`src/rtl/alu_pkg.sv`:
```
// Shared opcodes, width and flag bundle for the RV32I ALU.
// Optional C/V flag logic is enabled with ALU_CV_FLAGS_EN.
package alu_pkg;

  localparam int ALU_W = 32;

  localparam logic [3:0] ALU_ADD  = 4'b0000;
  localparam logic [3:0] ALU_SUB  = 4'b0001;
  localparam logic [3:0] ALU_AND  = 4'b0010;
  localparam logic [3:0] ALU_OR   = 4'b0011;
  localparam logic [3:0] ALU_SLL  = 4'b0100;
  localparam logic [3:0] ALU_SLT  = 4'b0101;
  localparam logic [3:0] ALU_XOR  = 4'b0110;
  localparam logic [3:0] ALU_SRL  = 4'b0111;
  localparam logic [3:0] ALU_SLTU = 4'b1000;
  localparam logic [3:0] ALU_SRA  = 4'b1111;

  typedef struct packed {
    logic z;
    logic n;
    logic c;
    logic v;
  } alu_flags_t;

  // Signed less-than built from sign bits and an unsigned compare,
  // so it is exact over the full range without using the SUB path.
  function automatic logic slt32(
    input logic [ALU_W-1:0] a,
    input logic [ALU_W-1:0] b
  );
    if (a[ALU_W-1] != b[ALU_W-1])
      return a[ALU_W-1];
    return (a < b);
  endfunction

endpackage

```
`src/rtl/alu_core.sv`:
```
// Combinational result and flag generator for the RV32I ALU.
// C/V logic exists only when ALU_CV_FLAGS_EN is defined.
module alu_core
  import alu_pkg::*;
(
  input  logic [ALU_W-1:0] i_a,
  input  logic [ALU_W-1:0] i_b,
  input  logic [3:0]       i_op,
  output logic [ALU_W-1:0] o_result,
  output alu_flags_t       o_flags
);

  logic [4:0]       w_shamt;
  logic [ALU_W:0]   w_add;
  logic [ALU_W:0]   w_sub;
  logic             w_slt;
  logic             w_sltu;
  logic [ALU_W-1:0] w_res;

  assign w_shamt = i_b[4:0];
  assign w_add   = {1'b0, i_a} + {1'b0, i_b};
  // Carry out of A + ~B + 1 is the inverted borrow.
  assign w_sub   = {1'b0, i_a} + {1'b0, ~i_b} + 33'd1;
  assign w_slt   = slt32(i_a, i_b);
  assign w_sltu  = (i_a < i_b);

  always_comb begin
    w_res = '0;
    case (i_op)
      ALU_ADD:  w_res = w_add[ALU_W-1:0];
      ALU_SUB:  w_res = w_sub[ALU_W-1:0];
      ALU_AND:  w_res = i_a & i_b;
      ALU_OR:   w_res = i_a | i_b;
      ALU_XOR:  w_res = i_a ^ i_b;
      ALU_SLL:  w_res = i_a << w_shamt;
      ALU_SRL:  w_res = i_a >> w_shamt;
      ALU_SRA:  w_res = $unsigned($signed(i_a) >>> w_shamt);
      ALU_SLT:  w_res = {{(ALU_W-1){1'b0}}, w_slt};
      ALU_SLTU: w_res = {{(ALU_W-1){1'b0}}, w_sltu};
      default:  w_res = '0;
    endcase
  end

  assign o_result  = w_res;
  assign o_flags.z = (w_res == '0);
  assign o_flags.n = w_res[ALU_W-1];

`ifdef ALU_CV_FLAGS_EN
  logic w_c;
  logic w_v;
  logic w_sa;
  logic w_sb;

  assign w_sa = i_a[ALU_W-1];
  assign w_sb = i_b[ALU_W-1];

  always_comb begin
    w_c = 1'b0;
    w_v = 1'b0;
    case (i_op)
      ALU_ADD: begin
        w_c = w_add[ALU_W];
        w_v = (w_sa == w_sb) &&
              (w_add[ALU_W-1] != w_sa);
      end
      ALU_SUB: begin
        w_c = w_sub[ALU_W];
        w_v = (w_sa != w_sb) &&
              (w_sub[ALU_W-1] != w_sa);
      end
      default: begin
        w_c = 1'b0;
        w_v = 1'b0;
      end
    endcase
  end

  assign o_flags.c = w_c;
  assign o_flags.v = w_v;
`else
  assign o_flags.c = 1'b0;
  assign o_flags.v = 1'b0;
`endif

endmodule

```
`src/rtl/alu.sv`:
```
// RV32I ALU top: alu_core followed by an async-reset output register.
// C_flag/V_flag registers exist only when ALU_CV_FLAGS_EN is defined.
module alu
  import alu_pkg::*;
(
  input  logic             clk,
  input  logic             rst,
  input  logic [ALU_W-1:0] A,
  input  logic [ALU_W-1:0] B,
  input  logic [3:0]       ALUControl,
  output logic [ALU_W-1:0] Result,
  output logic             Z_flag,
  output logic             N_flag,
  output logic             C_flag,
  output logic             V_flag
);

  logic [ALU_W-1:0] w_result;
  alu_flags_t       w_flags;

  logic [ALU_W-1:0] r_result;
  logic             r_z;
  logic             r_n;

  alu_core u_core (
    .i_a      (A),
    .i_b      (B),
    .i_op     (ALUControl),
    .o_result (w_result),
    .o_flags  (w_flags)
  );

  always_ff @(posedge clk or posedge rst) begin
    if (rst) begin
      r_result <= '0;
      r_z      <= 1'b0;
      r_n      <= 1'b0;
    end else begin
      r_result <= w_result;
      r_z      <= w_flags.z;
      r_n      <= w_flags.n;
    end
  end

  assign Result = r_result;
  assign Z_flag = r_z;
  assign N_flag = r_n;

`ifdef ALU_CV_FLAGS_EN
  logic r_c;
  logic r_v;

  always_ff @(posedge clk or posedge rst) begin
    if (rst) begin
      r_c <= 1'b0;
      r_v <= 1'b0;
    end else begin
      r_c <= w_flags.c;
      r_v <= w_flags.v;
    end
  end

  assign C_flag = r_c;
  assign V_flag = r_v;
`else
  assign C_flag = 1'b0;
  assign V_flag = 1'b0;
`endif

endmodule

```
`config.mk`:
```
export PLATFORM = asap7
export DESIGN_NAME = alu
export DESIGN_NICKNAME = d
export VERILOG_FILES = /design/src/rtl/alu_pkg.sv /design/src/rtl/alu_core.sv /design/src/rtl/alu.sv
export SDC_FILE = /design/constraint.sdc
export NUM_CORES = 1
export LEC_CHECK = 0
export ABC_AREA = 1
export BUFFER_PORTS_ARGS = -buffer_cell BUFx2_ASAP7_75t_R
export CORE_MARGIN = 1
export CORE_UTILIZATION = 62
export CORNER = TC
export DETAILED_ROUTE_END_ITERATION = 7
export GPL_TIMING_DRIVEN = 0
export PLACE_DENSITY_LB_ADDON = 0.05
export SYNTH_ARGS = -nofsm -noshare
export SYNTH_HDL_FRONTEND = slang
export SYNTH_HIERARCHICAL = 1
export SYNTH_MINIMUM_KEEP_SIZE = 0
export SYNTH_SLANG_ARGS = --single-unit
```
`constraint.sdc`:
```
# times in ps, capacitances in fF
create_clock -name clk -period 560 [get_ports clk]
set_input_delay 140 -clock clk [delete_from_list [all_inputs] [get_ports clk]]
set_output_delay 140 -clock clk [all_outputs]
set_load 2 [all_outputs]
```
==> results.cfg, run 1 <==
[run]
max_cap_viol_count = 0

[drt]
dr_wl_m4_microns = 1330
drtIter0Drc = 301
wl_microns = 7000
via_count = 19700
wl_m2_microns = 2240
vias_per_cell = 8.20
ant_nets = 0
drt-pass1-iter-count = 5
drc = 0
dr_wl_m3_microns = 3250
wl_per_cell_microns = 2.92

[clock_network]
ctsResizeCount = 0
cts_hold_buffers = 0
cts_tree = built
cts_sinks = 34
post_cts.repair.setup_buffers = 0
cts_buffers = 5
clock-root-buffer = BUFx4
cts-htree-levels = 2
clkTransAtPathRegs_ps = 21
clockBufferDepth = 2

[logic_synthesis]
netlist_instances = 2156
synth_area_sq_um = 222
ys_warn_count = 33
synth.avg_cell_area_sq_um = 0.103

[floorplanning]
rows = 69
io_pins = 106
start_util_pct = 63.1
fp.dieH_microns = 20.9
die_w_microns = 20.9
die_area_sq_um = 438
coreArea_sq_um = 352

[global_route]
grt_pass1_wl_microns = 10100
grt_usage_pct = 19.2
grt_pass1_vias = 17000
grt_max_degree = 35
grt_overflow = 0

[cells_and_area]
antenna_cells = 0
final_util_pct = 66.2
layout-drive-gt1-share_pct = 20.7
area_growth_syn_to_layout_pct = 4.87
finalNonFillerCells = 2397
nNetsFinal = 2331
final_common_cell = NAND2x1
layout_common_cells = 348 x NAND2x1, 325 x AOI21x1, 323 x OAI21x1

[timing]
hold_viol_final = 0
tns_ps = 0
rsz0062_at_grt = no
clock.fmax_ghz = 1.95
relSlewSlack_pct = 58.2
fin_crit_ps = 514
finalSetupViolations = 0
max_slew.worst_pin.slew_ps = 134
post-route-period-util_pct = 91.7
slew_violations = 0
setup_ws_ps = 46.5

[placed_design]
dpl.cell_count = 2390
port_buffers = 63
place_ws_ps = -7.95
gp_congestion = 0.727
dp_hpwl_microns = 6140

[hold_path]
hp-class = primary input to async pin

[critical_path]
setup.worst_path.end_class = flop
start_kind = primary input
cp_max_fo = 7
critPathKind = primary input to flop
cp.arrival_ps = 555
crit_required_ps = 602

[run_status]
status = completed

[power]
power.leakage_uw = 0.177
power.density_nw_per_um2 = 2620
vdd_drop_max_mv = 1.01
==> report_power, final <==
group | internal (uW) | switching (uW) | total (uW)
Clock | 22.8 | 27.2 | 50.0
Sequential | 60.7 | 6.01 | 66.7
Combinational | 158 | 335 | 493
==> worst max path at each step <==
stage,start,to,slack [ps]
detailed placement,A[1],Z_flag,-8
global placement,A[1],Z_flag,-3
CTS,A[1],Z_flag,58
global route,A[1],Z_flag,43
floorplan,B[0],Z_flag,58
finish,A[1],Z_flag,46
==> state kept, by name, indices dropped and copies added, names as in the netlist <==
| signal | cells |
|---|---|
| Result | 32 |
| N_flag | 1 |
| Z_flag | 1 |
==> layout make-up <==
class / count / area, sq um
Multi-Input combinational cell: 1699 / 183
Fill cell: 2155 / 119
Inverter: 307 / 15.0
Sequential cell: 34 / 12.9
Buffer: 113 / 10.9
Timing Repair Buffer: 63 / 4.59
Tap cell: 138 / 4.02
Tie cell: 36 / 1.57
Clock buffer: 6 / 0.685
Clock inverter: 1 / 0.0729
==> metrics by stage <==
stage	total power [uW]	instance area (sq um)	hold slack (ps)
after detailed placement	553	232	163
after global placement	549	232	162
after floorplan	475	224	142
final	609	233	92.6
after CTS	602	233	95.3
after global routing	628	233	93.4
==> worst max-delay path, cell delays in order <==
cell and delay, ps:
BUFx2 19, BUFx2 33, INVx1 19, FAx1 46, OAI21x1 27, AOI21x1 42, AOI21x1 33, OAI21x1 40
AOI21x1 20, INVx1 15, NAND2x1 10, NAND2x1 15, NAND2x1 13, NOR2x1 17, NAND2x1 12, NOR2x1 15
NAND2x1 19, NOR3x2 15
==> metal layers <==
metal	part of all wire [%]	GRT usage [%]	up-vias
M6	0.20	0.245	0
M2	32	43.8	10500
M3	46	37.3	1804
M5	2.5	3.12	10
M7	0	0	-
M1	-	-	7144
M4	19	9.19	178
No activity file was read; power rests on OpenSTA's default activity.
==> run 2, diff against run 1 <==
--- a/config.mk
+++ b/config.mk
@@ -12,7 +12,8 @@
 export CORNER = TC
 export DETAILED_ROUTE_END_ITERATION = 7
 export GPL_TIMING_DRIVEN = 0
-export PLACE_DENSITY_LB_ADDON = 0.05
+export PLACE_DENSITY_LB_ADDON = 0.3
+export REMOVE_ABC_BUFFERS = 1
 export SYNTH_ARGS = -nofsm -noshare
 export SYNTH_HDL_FRONTEND = slang
 export SYNTH_HIERARCHICAL = 1
==> run 2 against run 1 <==
Sequential share of layout area up 0.078 points. Critical path depth down 4. Global-route usage fell by 2.6 points. Sequential power about the same. Clock power is 4.8% higher. Hold slack better by 9.0 ps. Routed wire length is 14% lower. Critical path type unchanged. Critical endpoint unchanged. Largest power group unchanged.
==> results.cfg, run 2 (synthesized netlist as in run 1, its figures left out) <==
[drt]
ant_nets = 0
vias_per_cell = 7.94
drtIter0Drc = 327
drc = 0
wl_microns = 6050
via_count = 18600
drt-pass1-iter-count = 4
wl_per_cell_microns = 2.58

[global_route]
grt_max_degree = 44
grt_overflow = 0
grt_usage_pct = 16.5
grt_pass1_vias = 17000
grt_pass1_wl_microns = 8990

[critical_path]
path_cells = BUFx3 > INVx6 > BUFx24 > NAND2x1 > INVx1 > AOI21x1 > AOI21x1 > NOR3x1 > NAND3x2 > NOR2x1 > NAND2x2 > NOR2x2 > NAND2x2 > NOR3x2
crit_path_top_delay_cell = BUFx3
startpoint = B[3]
cp.arrival_ps = 581
slowest_delay_ps = 62
crit_family = buffers and inverters
critPathKind = primary input to flop
setup.worst_path.end_class = flop
start_kind = primary input
cp_max_fo = 33
crit_required_ps = 594
crit_buf_inv = 4

[floorplanning]
fp.dieH_microns = 20.9
die_w_microns = 20.9
coreArea_sq_um = 352
start_util_pct = 63.1
io_pins = 106
rows = 69
die_area_sq_um = 438

[cells_and_area]
final_common_cell = NAND2x1
nFillCells = 2058
layout-drive-gt1-share_pct = 18.9
layout_common_cells = 347 x NAND2x1, 325 x AOI21x1, 323 x OAI21x1
area_growth_syn_to_layout_pct = 3.41
antenna_cells = 0
nNetsFinal = 2278
finalNonFillerCells = 2345
fin_area_sq_um = 230
final_util_pct = 65.2
largest_reg_flops = 32

[placed_design]
gp_congestion = 0.681
port_buffers = 103
place_area_sq_um = 227
dpl.cell_count = 2325
dp_hpwl_microns = 5260

[timing]
post-route-period-util_pct = 97.7
finalSetupViolations = 0
hold_viol_final = 0
rsz0062_at_grt = no
slew_violations = 0
tns_ps = 0
max_slew.worst_pin.slew_ps = 172
relSlewSlack_pct = 46.3
clock.fmax_ghz = 1.83
fin_crit_ps = 547

[clock_network]
clock-root-buffer = BUFx4
cts_tree = built
clockBufferDepth = 2
cts_sinks = 34
clkTransAtPathRegs_ps = 19
cts_buffers = 5
cts_hold_buffers = 0
cts-htree-levels = 2

[hold_path]
hp-class = primary input to async pin

[power]
power_uw = 599
vdd_drop_max_mv = 0.956
power.leakage_uw = 0.174
power.density_nw_per_um2 = 2610

[run_status]
status = completed

[run]
max_cap_viol_count = 0
-- run 2: cell count changes in the layout (fill, tap and decap cells not counted), moves of 2 or more --
| cell | previous run | this run |
|---|---|---|
| BUFx16f | 0 | 3 |
| BUFx24 | 0 | 5 |
| BUFx3 | 37 | 13 |
| BUFx4f | 19 | 0 |
| BUFx5 | 4 | 1 |
| BUFx6f | 13 | 1 |
| INVx1 | 247 | 245 |
| INVx4 | 3 | 5 |
-- run 2: area by class of cell --
cell class,instances,area (sq um),area share (%)
Tie cell,36,1.57,0.685
Sequential cell,34,12.9,5.61
Timing Repair inverter,1,0.0875,0.0381
Tap cell,138,4.02,1.75
Inverter,307,15.2,6.60
Clock buffer,8,0.962,0.419
Multi-Input combinational cell,1699,183,79.8
Timing Repair Buffer,122,11.8,5.12
-- run 2: final timing paths --
check                      depth (start not counted)  slack (ps)          to
worst min-delay path                               2         102   Result[6]
worst max-delay path                              14          13      Z_flag
min in group clk                                   4         158  Result[14]
max in group asynchronous                          2         429  Result[30]
-- run 2: timing repair --
action	CTS	global route
setup buffers	1	10
gates cloned	1	0
endpoints found under the setup margin	16	1
gates resized for setup	7	5
pin swaps	1	2
-- run 2: power breakdown --
group	switching [uW]	leakage, uW	internal, uW
registers	5.95	0.00532	60.8
clock network	21.3	0.00121	31.2
logic	325	0.167	155
total	353	0.174	247
-- run 2: through the flow --
step	setup slack (ps)	hold WS [ps]
final	13.1	102
after global routing	5.02	104
after CTS	7.76	103
after detailed placement	-180	163
after global placement	-568	163
after floorplan	-162	142
-- run 2: routing by layer --
metal | vias up | GRT usage [%] | share of wire, % | wire (microns)
M7 | - | 0 | 0 | 0
M6 | 0 | 0 | 0.017 | 1
M5 | 2 | 3.81 | 3.8 | 227
M4 | 153 | 4.10 | 14 | 850
M3 | 1372 | 35.9 | 51 | 3070
M2 | 10100 | 35.9 | 31 | 1890
M1 | 7040 | - | - | -
==> run 3, diff against run 2 <==
--- a/config.mk
+++ b/config.mk
@@ -8,12 +8,13 @@
 export ABC_AREA = 1
 export BUFFER_PORTS_ARGS = -buffer_cell BUFx2_ASAP7_75t_R
 export CORE_MARGIN = 1
-export CORE_UTILIZATION = 62
+export CORE_UTILIZATION = 51
 export CORNER = TC
 export DETAILED_ROUTE_END_ITERATION = 7
 export GPL_TIMING_DRIVEN = 0
 export PLACE_DENSITY_LB_ADDON = 0.3
 export REMOVE_ABC_BUFFERS = 1
+export SLEW_MARGIN = 20
 export SYNTH_ARGS = -nofsm -noshare
 export SYNTH_HDL_FRONTEND = slang
 export SYNTH_HIERARCHICAL = 1
==> run 3 against run 2 <==
Sequential share of layout area about the same. First-iteration DRC count down 9.8%. Hold slack got worse by 1.1 ps. Count of clock-buffer cells in the layout did not move. Combinational power about the same. Clock power about the same.
==> results.cfg, run 3 (synthesized netlist as in run 1, its figures left out) <==
[timing]
hold_viol_final = 0
clock.fmax_ghz = 1.84
post-route-period-util_pct = 97.0
fin_crit_ps = 543
finalSetupViolations = 0
tns_ps = 0
relSlewSlack_pct = 44.4
rsz0062_at_grt = no
max_slew.worst_pin.slew_ps = 178
slew_violations = 0

[run_status]
status = completed

[critical_path]
startpoint = B[0]
start_kind = primary input
setup.worst_path.end_class = flop
crit_required_ps = 596
cp.arrival_ps = 579
critPathKind = primary input to flop
cp_max_fo = 43

[placed_design]
gp_congestion = 0.682
dp_hpwl_microns = 5430
port_buffers = 103

[global_route]
grt_pass1_vias = 16600
grt_max_degree = 44
grt_usage_pct = 14.2
grt_overflow = 0
grt_pass1_wl_microns = 9310

[power]
power.leakage_uw = 0.173
vdd_drop_max_mv = 1.95
power.density_nw_per_um2 = 2610

[clock_network]
cts_tree = built
clock-root-buffer = BUFx4
cts_sinks = 34
cts-htree-levels = 2
cts_hold_buffers = 0
clockBufferDepth = 2
clkTransAtPathRegs_ps = 18
cts_buffers = 5

[drt]
drc = 0
drtIter0Drc = 295
wl_microns = 6260
vias_per_cell = 7.87
via_count = 18600
drt-pass1-iter-count = 4
wl_per_cell_microns = 2.65
wl_m2_microns = 2090
dr_wl_m3_microns = 3170
ant_nets = 0
dr_wl_m4_microns = 808

[hold_path]
hp-class = primary input to async pin

[floorplanning]
coreArea_sq_um = 433
die_w_microns = 22.9
start_util_pct = 51.3
rows = 77
die_area_sq_um = 523
io_pins = 106
fp.dieH_microns = 22.9

[cells_and_area]
layout-drive-gt1-share_pct = 18.9
final_util_pct = 53.1
area_growth_syn_to_layout_pct = 3.63
largest_reg_flops = 32
nFillCells = 2499
final_common_cell = NAND2x1
layout_common_cells = 347 x NAND2x1, 325 x AOI21x1, 323 x OAI21x1
antenna_cells = 0
nNetsFinal = 2277

[run]
max_cap_viol_count = 0
run 3: path summary, 6_finish.rpt:
kind	end	slack, ps	cells after the start
min in group clk	Result[14]	162	4
setup / recovery	Z_flag	17	18
hold / removal	Result[6]	101	2
max in group asynchronous	Result[31]	427	2
run 3: cell type report:
cell class | instances | area (sq um) | share of cell area (%)
multi-input combinational | 1699 | 183 | 79.6
inverter | 307 | 15.1 | 6.58
sequential | 34 | 12.9 | 5.60
timing repair buffer | 121 | 11.8 | 5.13
tap | 154 | 4.49 | 1.95
tie | 36 | 1.57 | 0.684
clock buffer | 8 | 0.962 | 0.418
timing repair inverter | 1 | 0.0875 | 0.0380
run 3: critical path, cell delays in order:
cell	delay (ps)
BUFx5	44
INVx8	37
NOR2x1	31
FAx1	50
OAI21x1	29
AOI21x1	27
AOI21x1	25
OAI21x1	37
AOI21x1	20
INVx1	15
NAND2x1	11
NAND2x1	16
NAND2x1	14
NOR2x1	19
NAND2x1	13
NOR2x1	13
NAND2x1	16
NOR3x2	14
run 3: routing by layer:
metal	up-vias	part of all wire (%)	track usage (%)
M1	7039	-	-
M5	0	3.0	2.85
M2	10100	33	31.7
M4	121	13	3.74
M7	-	0	0
M3	1311	51	30.3
M6	0	0	0
run 3: metrics by stage:
stage / std cells / setup slack, ps / cell area, sq um / hold WS (ps) / power [uW]
finish: 2360 / 16.7 / 230 / 101 / 600
global route: 2360 / 1.95 / 230 / 102 / 622
CTS: 2353 / 19.8 / 230 / 101 / 596
detailed placement: 2342 / -179 / 228 / 162 / 542
global placement: 2333 / -581 / 225 / 163 / 543
floorplan: 2076 / -162 / 213 / 142 / 442
run 3: repair_timing:
action | 4_1_cts | 5_1_grt
cloned | 1 | 0
endpoints found under the setup margin | 15 | 1
gates resized for setup | 8 | 0
setup buffers | 2 | 7
pin swaps | 2 | 2
run 3: power breakdown:
| part | switching (uW) | leakage [uW] | total [uW] | internal (uW) |
|---|---|---|---|---|
| registers | 5.94 | 0.00532 | 66.7 | 60.8 |
| logic | 326 | 0.167 | 481 | 155 |
| clock network | 21.2 | 0.00121 | 52.4 | 31.2 |
| total | 353 | 0.173 | 600 | 247 |
